File: config.mk
export PLATFORM = asap7
export DESIGN_NAME = mem_arbiter
export DESIGN_NICKNAME = d
export VERILOG_FILES = /design/src/rtl/mem_arbiter_pkg.sv /design/src/rtl/mem_arbiter.sv
export SDC_FILE = /design/constraint.sdc
export NUM_CORES = 1
export LEC_CHECK = 0
export BUFFER_PORTS_ARGS = -buffer_cell BUFx2_ASAP7_75t_R
export CAP_MARGIN = 10
export CORE_AREA = 1.2 1.2 23 23.2
export CORNER = TC
export DETAILED_ROUTE_END_ITERATION = 10
export DIE_AREA = 0 0 24.2 24.4
export HOLD_SLACK_MARGIN = 8.0
export PLACE_DENSITY_LB_ADDON = 0.08
export SYNTH_ARGS = -nofsm -noshare
export SYNTH_HDL_FRONTEND = slang
export SYNTH_SLANG_ARGS = --single-unit
File: constraint.sdc
# times in ps, capacitances in fF
create_clock -name clk -period 470 [get_ports clk]
set_input_delay 47 -clock clk [delete_from_list [all_inputs] [get_ports clk]]
set_output_delay 47 -clock clk [all_outputs]
set_load 5 [all_outputs]
File: src/rtl/mem_arbiter_pkg.sv
// rtl/mem_arbiter_pkg.sv - shared types and default sizes for the memory-port arbiter
package mem_arbiter_pkg;

  localparam int DEF_ADDR_WIDTH   = 16;
  localparam int DEF_LINE_WIDTH   = 128;
  localparam int DEF_STARVE_LIMIT = 4;

  typedef logic [DEF_LINE_WIDTH-1:0] lc3b_line;

  typedef enum logic [1:0] {
    ARB_IDLE,
    ARB_GRANT_I,
    ARB_GRANT_D
  } arb_state_t;

endpackage

File: src/rtl/mem_arbiter.sv
// rtl/mem_arbiter.sv - shares one memory port between I-side and D-side cache miss paths
module mem_arbiter
  import mem_arbiter_pkg::*;
#(
  parameter int ADDR_WIDTH   = DEF_ADDR_WIDTH,
  parameter int LINE_WIDTH   = DEF_LINE_WIDTH,
  parameter int STARVE_LIMIT = DEF_STARVE_LIMIT
) (
  input  logic                  clk,
  input  logic                  reset,
  input  logic                  i_read,
  input  logic [ADDR_WIDTH-1:0] i_address,
  output logic [LINE_WIDTH-1:0] i_rdata,
  output logic                  i_resp,
  input  logic                  d_read,
  input  logic                  d_write,
  input  logic [ADDR_WIDTH-1:0] d_address,
  input  logic [LINE_WIDTH-1:0] d_wdata,
  output logic [LINE_WIDTH-1:0] d_rdata,
  output logic                  d_resp,
  output logic                  mem_read,
  output logic                  mem_write,
  output logic [ADDR_WIDTH-1:0] mem_address,
  output logic [LINE_WIDTH-1:0] mem_wdata,
  input  logic [LINE_WIDTH-1:0] mem_rdata,
  input  logic                  mem_resp
);

  // The streak counter is 3 bits wide, so the limit must fit in it.
  localparam logic [2:0] STREAK_MAX = 3'(STARVE_LIMIT);

  arb_state_t            state_q, state_d;
  logic                  rd_q, rd_d;
  logic                  wr_q, wr_d;
  logic [ADDR_WIDTH-1:0] addr_q, addr_d;
  logic [LINE_WIDTH-1:0] wdata_q, wdata_d;
  logic [2:0]            streak_q, streak_d;
  logic                  pend_i, pend_d, force_i;

  assign pend_i  = i_read;
  assign pend_d  = d_read | d_write;
  // I-side wins a tie only once D has been granted STARVE_LIMIT times in a row over it.
  assign force_i = pend_i && (streak_q == STREAK_MAX);

  // Next-state, grant capture, streak update and completion pulses.
  always_comb begin
    state_d  = state_q;
    rd_d     = rd_q;
    wr_d     = wr_q;
    addr_d   = addr_q;
    wdata_d  = wdata_q;
    streak_d = streak_q;
    i_resp   = 1'b0;
    d_resp   = 1'b0;
    case (state_q)
      ARB_IDLE: begin
        if (pend_d && !force_i) begin
          state_d = ARB_GRANT_D;
          addr_d  = d_address;
          // A simultaneous read+write is resolved as a write.
          wr_d    = d_write;
          rd_d    = ~d_write;
          if (d_write) begin
            wdata_d = d_wdata;
          end
          if (!i_read) begin
            streak_d = 3'd0;
          end else if (streak_q != STREAK_MAX) begin
            streak_d = streak_q + 3'd1;
          end
        end else if (pend_i) begin
          state_d  = ARB_GRANT_I;
          addr_d   = i_address;
          rd_d     = 1'b1;
          wr_d     = 1'b0;
          streak_d = 3'd0;
        end
      end
      ARB_GRANT_I: begin
        if (mem_resp) begin
          i_resp  = 1'b1;
          state_d = ARB_IDLE;
          rd_d    = 1'b0;
          wr_d    = 1'b0;
        end
      end
      ARB_GRANT_D: begin
        if (mem_resp) begin
          d_resp  = 1'b1;
          state_d = ARB_IDLE;
          rd_d    = 1'b0;
          wr_d    = 1'b0;
        end
      end
      default: begin
        state_d = ARB_IDLE;
        rd_d    = 1'b0;
        wr_d    = 1'b0;
      end
    endcase
  end

  // State and grant registers; reset abandons any in-flight memory operation.
  always_ff @(posedge clk or posedge reset) begin
    if (reset) begin
      state_q  <= ARB_IDLE;
      rd_q     <= 1'b0;
      wr_q     <= 1'b0;
      addr_q   <= '0;
      wdata_q  <= '0;
      streak_q <= 3'd0;
    end else begin
      state_q  <= state_d;
      rd_q     <= rd_d;
      wr_q     <= wr_d;
      addr_q   <= addr_d;
      wdata_q  <= wdata_d;
      streak_q <= streak_d;
    end
  end

  assign mem_read    = rd_q;
  assign mem_write   = wr_q;
  assign mem_address = addr_q;
  assign mem_wdata   = wdata_q;
  assign i_rdata     = mem_rdata;
  assign d_rdata     = mem_rdata;

endmodule
==> results of run 1 <==
[cell type report]
class	instances	area (um2)
Clock buffer	23	6.24
Clock inverter	9	0.962
Fill cell	2472	308
Inverter	156	6.88
Multi-Input combinational cell	336	33.1
Sequential cell	151	57.2
Tap cell	160	4.67
Tie cell	151	6.60
Timing Repair Buffer	613	45.2
[state kept, by name, indices dropped and copies added, names as in the netlist]
name	count
state_q	2
streak_q	3
mem_wdata	128
mem_read	1
mem_address	16
mem_write	1
[what timing repair did]
item,CTS,global route
setup endpoints to repair,0,0
hold buffers,262,29
setup buffers,0,0
hold endpoints to repair,202,19
gates resized for setup,0,0
[power breakdown]
part | internal (mW) | switching (mW) | leakage [nW]
registers | 0.672 | 0.0567 | 28.2
logic | 0.574 | 0.754 | 76.3
clock network | 0.286 | 0.179 | 10.6
total | 1.53 | 0.990 | 115
[synth_stat cells, drive strengths merged (2+ instances only)]
cell	number
OA211	2
OAI21	3
OR3	3
BUF	305
AND3	2
OA21	128
AO21	147
DFFASRHQN	151
OA22	16
NAND2	5
INV	156
OA31	3
AND2	19
AND4	3
[cell usage in the layout (no fill, tap or decap), types with 2 or more instances in the layout]
cell type	n
DFFASRHQNx1	151
INVx3	5
INVx1	154
INVx4	3
OR3x1	3
AO21x1	147
BUFx2	606
BUFx6f	4
TIEHIx1	151
AND3x1	2
NAND2x2	2
AND2x2	18
BUFx10	4
OA211x2	2
BUFx3	4
AND4x1	2
OA31x2	3
OA22x2	16
BUFx16f	16
OA21x2	128
OAI21x1	3
NAND2x1	3
BUFx8	2
[routing by layer]
layer	vias to the layer above	part of all wire	wire, um
M2	4992	0.36	1420
M6	8	0.043	166
M4	443	0.13	499
M3	532	0.36	1390
M1	3537	-	-
M5	209	0.11	418
M7	-	0.00026	1
[final timing paths]
path,start,endpoint
worst max-delay path,streak_q[1],mem_wdata[15]
worst min register to register,mem_write,mem_write
max in group asynchronous,reset,mem_wdata[123]
min in group asynchronous,reset,mem_wdata[121]
worst min-delay path,i_read,streak_q[2]
worst max register to register,streak_q[1],mem_wdata[15]
[critical path: stages, from the launching register on]
cell	delay, ps
DFFASRHQNx1	80
NAND2x2	27
OA31x2	64
BUFx3	70
AO21x1	35
OA21x2	22
[cells by family (layout without fill, tap and decap cells)]
family | count (synthesis) | in the layout
AND/OR/NAND/NOR | 35 | 35
buffers and inverters | 461 | 801
other | 1 | 151
AO/OA/AOI/OAI | 301 | 301
flip-flops | 151 | 151
[through the flow]
step	utilization	total power, mW
CTS	0.338	2.53
finish	0.343	2.52
detailed placement	0.282	2.02
global placement	0.282	2.02
global route	0.343	2.62
floorplan	-	1.82
==> results.md, run 1 <==
* Status: completed
* Layout cell share with drive strength beyond 1 at 0.569
* Compound-Gate Fraction of Synth Area at 0.244
* Startpoint Class: flop
* Seq/Total Area, Yosys at 0.470
* Synthesized flop and latch total at 151
* TritonCTS clock tree: done
* GP Congestion at 0.536
* FP Rows at 80
* Post-synthesis simple-gate area fraction at 0.0272
* GR Util M4 at 0.0526
* Die area at 590 um2
* Largest family of logic cells by synthesized area: buffers and inverters
* Pins Over Slew Limit at 0
* Synth Warn # at 1
* Xor and xnor fraction of the mapped netlist area at 0
* Placed cells at 1276
* Synth Flop Type: DFFASRHQNx1
* RSZ-0062 raised after global routing: no
* Area leader, netlist: DFFASRHQNx1
* Io pins at 698
* Sum Neg Setup Slack at 0 ps
* Maximum clock path buffer count at 2
* Grt M2 use at 0.160
* GR Overflow Total at 0
* Worst skew pair latency at 79 ps
* Peak VDD IR at 0.00539 V
* Ant diodes at 0
* Final worst path period share at 0.722
* Adder-cell share of the synthesized area at 0
* CTS root buffer: BUFx8
* PortBufs at 313
* Worst-Margin Slew at 182 ps
* R2r setup slk at 131 ps
* Cell count after synthesis at 949
* Vias in the first global route at 9103
* Clk_skew at 4.77 ps
* Starting Density at 0.260
* Area post-placement at 132 um2
* DR DRC count at 0
* Worst slew margin at 0.431
* Most Used Layer, Global Route: M2
* Synthesized area per cell at 0.128 um2
* Clock-pin slew on the worst setup and hold paths at 13 ps
* DRT Wirelength at 3890 um
* First-pass GRT wire length at 5570 um
* Mapped cell area at 122 um2
* NumNets Final at 1720
* Core ar. at 469 um2
* Worst reg2reg path depth at 5
* Final Instance Area at 161 um2
* Worst min-delay path class: primary input to flop
* Mean number of vias per cell at 6.08
* Die width at 24.2 um
* Synth top area cells: DFFASRHQNx1 47%, BUFx2 17%, OA21x2 11%, AO21x1 11%, INVx1 5.6%
* Number of detailed-route iterations in the first pass at 3
* Chip height at 24.4 um
* Pwr dens at 15700 nW/um2
* Total CTS buffers at 17
* Post-DP HPWL at 2730 um
* Largest net degree at the start of global routing at 100
* H-tree Lvls at 4
* Final worst slack at 131 ps
* Setup WS pre-CTS at 133 ps
* Final hold slack at 16.1 ps
* M3 GRT Util at 0.117
* ANT nets after route at 0
* Non-filler instance count after layout at 1599
* DR WL/cell at 2.43 um
* GRT Total Usage at 0.0780
* Post-route minimum period at 339 ps
* CP max FO at 43
* Top cell type's share of synthesized area at 0.470
* Critical path arrival at 398 ps
* Hold Vio Cnt, Final at 0
* Vias after detailed routing at 9721
* Hold-critical path depth at 4
* Fmax at 2950 MHz
* Max-Cap Viols at 0
* Async S/R FF share, synth at 1.00
* Worst path required time at 529 ps
* Final Setup Violations at 0
* Yosys cell types at 27
* Crit Path Category: flop to flop
* Crit. End Element: flop
* Starting DRC count in detailed routing at 117
* Leak pwr at 115 nW
* Area growth from synthesis to layout at 32.1%
* Num Clock Sinks at 151
(Power assumes the default switching activity.)
==> run 2, diff against run 1 <==
Clock period 470 ps to 330 ps, I/O delays scaled along.
==> results.md, run 2 (synthesized netlist as in run 1, its figures left out) <==
* NumNets Final at 1906
* Status: completed
* DR DRC count at 0
* Clock-pin slew on the worst setup and hold paths at 14 ps
* H-tree Lvls at 4
* DRT M2 WL at 1510 um
* Fmax at 3110 MHz
* Area post-placement at 133 um2
* Int Power at 2.42 mW
* Worst path cell trace: NAND2x2 -> OA31x2 -> BUFx24 -> AO21x1 -> OA21x2 -> BUFx2
* Worst slew margin at 0.513
* Die width at 24.2 um
* Hold Vio Cnt, Final at 0
* Maximum clock path buffer count at 2
* Mean number of vias per cell at 5.91
* Flop pwr share at 0.265
* Final Setup Violations at 0
* Commonest non-fill, non-tap cell in the layout: BUFx2
* CTS root buffer: BUFx8
* WL M3 at 1570 um
* DR WL/cell at 2.32 um
* GR Overflow Total at 0
* Area growth from synthesis to layout at 43.9%
* Chip height at 24.4 um
* Clock share of power at 0.173
* Starting Density at 0.260
* Hold-critical path depth at 5
* Core ar. at 469 um2
* Layout Utilization at 0.373
* CP max FO at 65
* Worst path required time at 389 ps
* Total CTS buffers at 17
* Pwr dens at 22300 nW/um2
* Pins Over Slew Limit at 0
* Largest net degree at the start of global routing at 130
* GP Congestion at 0.535
* TritonCTS clock tree: done
* Io pins at 698
* Net Switching at 1.49 mW
* Layout cell share with drive strength beyond 1 at 0.618
* RSZ-0062 raised after global routing: yes
* Post-DP HPWL at 2840 um
* Max-Cap Viols at 0
* Crit Path Category: flop to flop
* Die area at 590 um2
* PortBufs at 313
* Vias after detailed routing at 10.5k
* Post-route minimum period at 322 ps
* Crit. End Element: flop
* Critical path arrival at 381 ps
* GRT Total Usage at 0.0806
* Worst reg2reg path depth at 6
* Sw frac at 0.381
* M4 WL at 540 um
* First-pass GRT wire length at 5730 um
* Ant diodes at 0
* Starting DRC count in detailed routing at 148
* Crit path max-delay cell type: DFFASRHQNx1
* FP Rows at 80
* Power Total at 3.91 mW
* DRT Wirelength at 4150 um
* Logic pwr share at 0.562
* Leak pwr at 131 nW
* Peak VDD IR at 0.00755 V
* Worst skew pair latency at 94 ps
* Vias in the first global route at 9315
* ANT nets after route at 0
* Worst-Margin Slew at 156 ps
* Largest stage delay, worst path at 76 ps
* Num Clock Sinks at 151
* Final Instance Area at 175 um2
* Worst min-delay path class: primary input to flop
* Max reg flops at 128
* Final worst path period share at 0.975
* Clk_skew at 21.9 ps
* Most frequent cells in the layout: 771 x BUFx2, 154 x INVx1, 151 x DFFASRHQNx1, 151 x TIEHIx1, 147 x AO21x1
* Number of detailed-route iterations in the first pass at 4
* Startpoint Class: flop
==> run 2: area by class of cell <==
| cell class | count | area (um2) |
|---|---|---|
| clock buffers | 23 | 6.37 |
| clock inverters | 9 | 0.744 |
| fillers | 2589 | 294 |
| inverters | 156 | 6.88 |
| multi-input cells | 337 | 33.2 |
| flip-flops and latches | 151 | 57.2 |
| well taps | 160 | 4.67 |
| tie cells | 151 | 6.60 |
| repair buffers | 798 | 59.5 |
==> run 2: what timing repair did <==
item,4_1_cts,5_1_grt
endpoints found under the hold margin,194,108
setup buffers,0,4
resized for setup,0,5
setup endpoints to repair,0,112
hold buffers,264,198
==> run 2: final timing paths <==
| path | from | to | slack, ps |
|---|---|---|---|
| max reg2reg | streak_q[1] | mem_wdata[14] | 8 |
| min | d_wdata[78] | mem_wdata[78] | 14 |
| max in group asynchronous | reset | mem_wdata[109] | 197 |
| max | streak_q[1] | mem_wdata[14] | 8 |
| min in group asynchronous | reset | mem_wdata[10] | 20 |
| min reg2reg | mem_write | mem_write | 57 |
==> run 2: critical path, delay by kind of cell (launching register included) <==
kind | cells | cell delay (ps)
flops | 1 | 76
buf+inv | 2 | 49
compound gates | 3 | 94
simple gates | 1 | 21
==> run 2: routing by layer <==
metal | share of wire | track usage
M5 | 0.094 | 0.0433
M6 | 0.033 | 0.0259
M3 | 0.38 | 0.125
M2 | 0.36 | 0.158
M4 | 0.13 | 0.0651
M7 | 0.00024 | 0
==> run 2: metrics by stage <==
| stage | hold slack, ps | cells | worst slack [ps] | TNS (ps) |
|---|---|---|---|---|
| final | 13.9 | 1785 | 8.20 | 0 |
| after global routing | 7.86 | 1785 | -0.713 | -2.12 |
| after CTS | -30.4 | 1581 | 11.1 | 0 |
| after detailed placement | 57.0 | 1285 | 34.0 | 0 |
| after global placement | 57.1 | 1285 | 34.9 | 0 |
| after floorplan | 43.7 | 1099 | 74.7 | 0 |
==> run 2: power groups by stage <==
stage	Sequential, mW	Combinational, mW	Clock, mW
2_1_floorplan	1.04	1.55	0
3_3_place_gp	1.05	1.83	0
3_5_place_dp	1.05	1.84	0
4_1_cts	1.04	2.06	0.690
5_1_grt	1.05	2.31	0.712
6_report	1.04	2.20	0.676
==> run 3, diff against run 2 <==
Settings changed: ABC_CLOCK_PERIOD_IN_PS set to 270.
Clock period 330 ps to 270 ps, I/O delays scaled along.
==> results.md, run 3 (synthesized netlist as in run 1, its figures left out) <==
* Final hold slack at 12.6 ps
* Crit. End Element: flop
* Maximum clock path buffer count at 2
* Ant diodes at 0
* Flop pwr share at 0.280
* Pwr dens at 25400 nW/um2
* Sum Neg Setup Slack at 0 ps
* Max layer used: M7
* Setup WS pre-CTS at 8.99 ps
* Final worst slack at 11.9 ps
* Worst hold endpoint: mem_read
* FF-to-FF Start: state_q[1]
* Area growth from synthesis to layout at 45.6%
* Most frequent cells in the layout: 771 x BUFx2, 152 x INVx1, 151 x DFFASRHQNx1, 151 x TIEHIx1, 147 x AO21x1
* Layout cell share with drive strength beyond 1 at 0.622
* Worst slew margin at 0.576
* Clock share of power at 0.183
* FF+latch area at 57.2 um2
* Mean number of vias per cell at 5.92
* Number of fill cells at 2443
* R2r setup slk at 12 ps
* WL M3 at 1540 um
* NumNets Final at 1918
* Post-route minimum period at 258 ps
* Worst-Margin Slew at 136 ps
* Die area at 590 um2
* Core ar. at 469 um2
* Worst reg2reg path depth at 6
* CP max FO at 35
* GRT Total Usage at 0.0796
* Hold-critical path depth at 4
* Number of detailed-route iterations in the first pass at 4
* Hold Vio Cnt, Final at 0
* H-tree Lvls at 4
* Vias after detailed routing at 10.6k
* Crit Path Category: flop to flop
* GP Congestion at 0.540
* CTS root buffer: BUFx8
* Worst min-delay path class: primary input to flop
* Leak pwr at 134 nW
* Worst skew pair latency at 81 ps
* Status: completed
* Largest net degree at the start of global routing at 61
* M4 WL at 532 um
* Io pins at 698
* Net Switching at 1.74 mW
* Beginning of the worst hold path: d_write
* Chip height at 24.4 um
* DRT M2 WL at 1520 um
* Worst r2r dst: mem_wdata[69]
* ANT nets after route at 0
* Int Power at 2.77 mW
* Area post-placement at 136 um2
* Sw frac at 0.386
* Multi-input combinational cell area at 33.1 um2
* Starting DRC count in detailed routing at 212
* TritonCTS clock tree: done
* Layout Utilization at 0.378
* Critical path arrival at 319 ps
* Logic pwr share at 0.537
* Clock-pin slew on the worst setup and hold paths at 12 ps
* Num Clock Sinks at 151
* DRT Wirelength at 4150 um
* Max reg flops at 128
* Total CTS buffers at 17
* Startpoint Class: flop
* Pins Over Slew Limit at 0
* DR DRC count at 0
* Post-DP HPWL at 2930 um
* Worst path required time at 331 ps
* Final worst path period share at 0.956
* Die width at 24.2 um
* Peak VDD IR at 0.0116 V
* Final Instance Area at 177 um2
* Commonest non-fill, non-tap cell in the layout: BUFx2
* Final Setup Violations at 0
* FP Rows at 80
* Clk_skew at 6.98 ps
* GR Overflow Total at 0
* Vias in the first global route at 9288
* Max-Cap Viols at 0
* DR WL/cell at 2.31 um
* PortBufs at 313
* Starting Density at 0.260
* First-pass GRT wire length at 5680 um
* Fmax at 3870 MHz
## run 3: changes by cell type in the layout (fill, tap and decap cells not counted), moves of 2 or more
cell	before	now
INVx2	1	3
INVx3	5	1
INVx1	154	152
BUFx4f	0	3
BUFx6f	5	15
## run 3: timing repair
action                                  CTS  global route
hold buffers                            267           189
setup buffers                             1             5
gates cloned                              0             2
pin swaps                                 0             5
endpoints found under the setup margin    1            92
endpoints found under the hold margin   190           143
gates resized for setup                   2             6
## run 3: area by class of cell
cell class              instances  share of cell area
tie cells                     151              0.0373
flip-flops and latches        151               0.323
inverters                     156              0.0390
clock buffers                  27              0.0382
clock inverters                 4             0.00206
multi-input cells             336               0.187
repair buffers                811               0.348
well taps                     160              0.0263
## run 3: worst max path at each step
stage                 from       endpoint  slack, ps
2_1_floorplan  streak_q[1]    streak_q[2]         15
3_3_place_gp   streak_q[1]  mem_wdata[10]         15
3_5_place_dp   streak_q[1]  mem_wdata[15]          9
4_1_cts         state_q[0]         i_resp        0.1
5_1_grt        streak_q[1]  mem_wdata[20]       -0.2
6_report        state_q[1]  mem_wdata[69]         12
## run 3: critical path, cell delays in order, from the launching register on
cell and delay [ps]:
DFFASRHQNx1 59, BUFx3 21, AND2x4 24, BUFx3 48, AO21x1 33, OA21x2 21
BUFx2 17
## run 3: through the flow
stage                     power, mW  instances
final                          4.51       1796
after global routing           4.68       1796
after CTS                      4.49       1600
after detailed placement       3.56       1301
after global placement         3.57       1301
after floorplan                3.17       1099
## run 3: routing by layer
layer  global-route usage  vias up
M1                      -     3932
M2                  0.162     5467
M3                  0.120      598
M4                 0.0605      439
M5                 0.0441      186
M6                 0.0259       14
M7                      0        -
## run 3: power by group through the flow
| stage | combinational [mW] | clock (mW) | sequential, mW |
|---|---|---|---|
| 5_1_grt | 2.54 | 0.867 | 1.28 |
| 6_report | 2.42 | 0.827 | 1.26 |
| 3_3_place_gp | 2.29 | 0 | 1.28 |
| 2_1_floorplan | 1.89 | 0 | 1.28 |
| 4_1_cts | 2.38 | 0.843 | 1.26 |
| 3_5_place_dp | 2.29 | 0 | 1.28 |
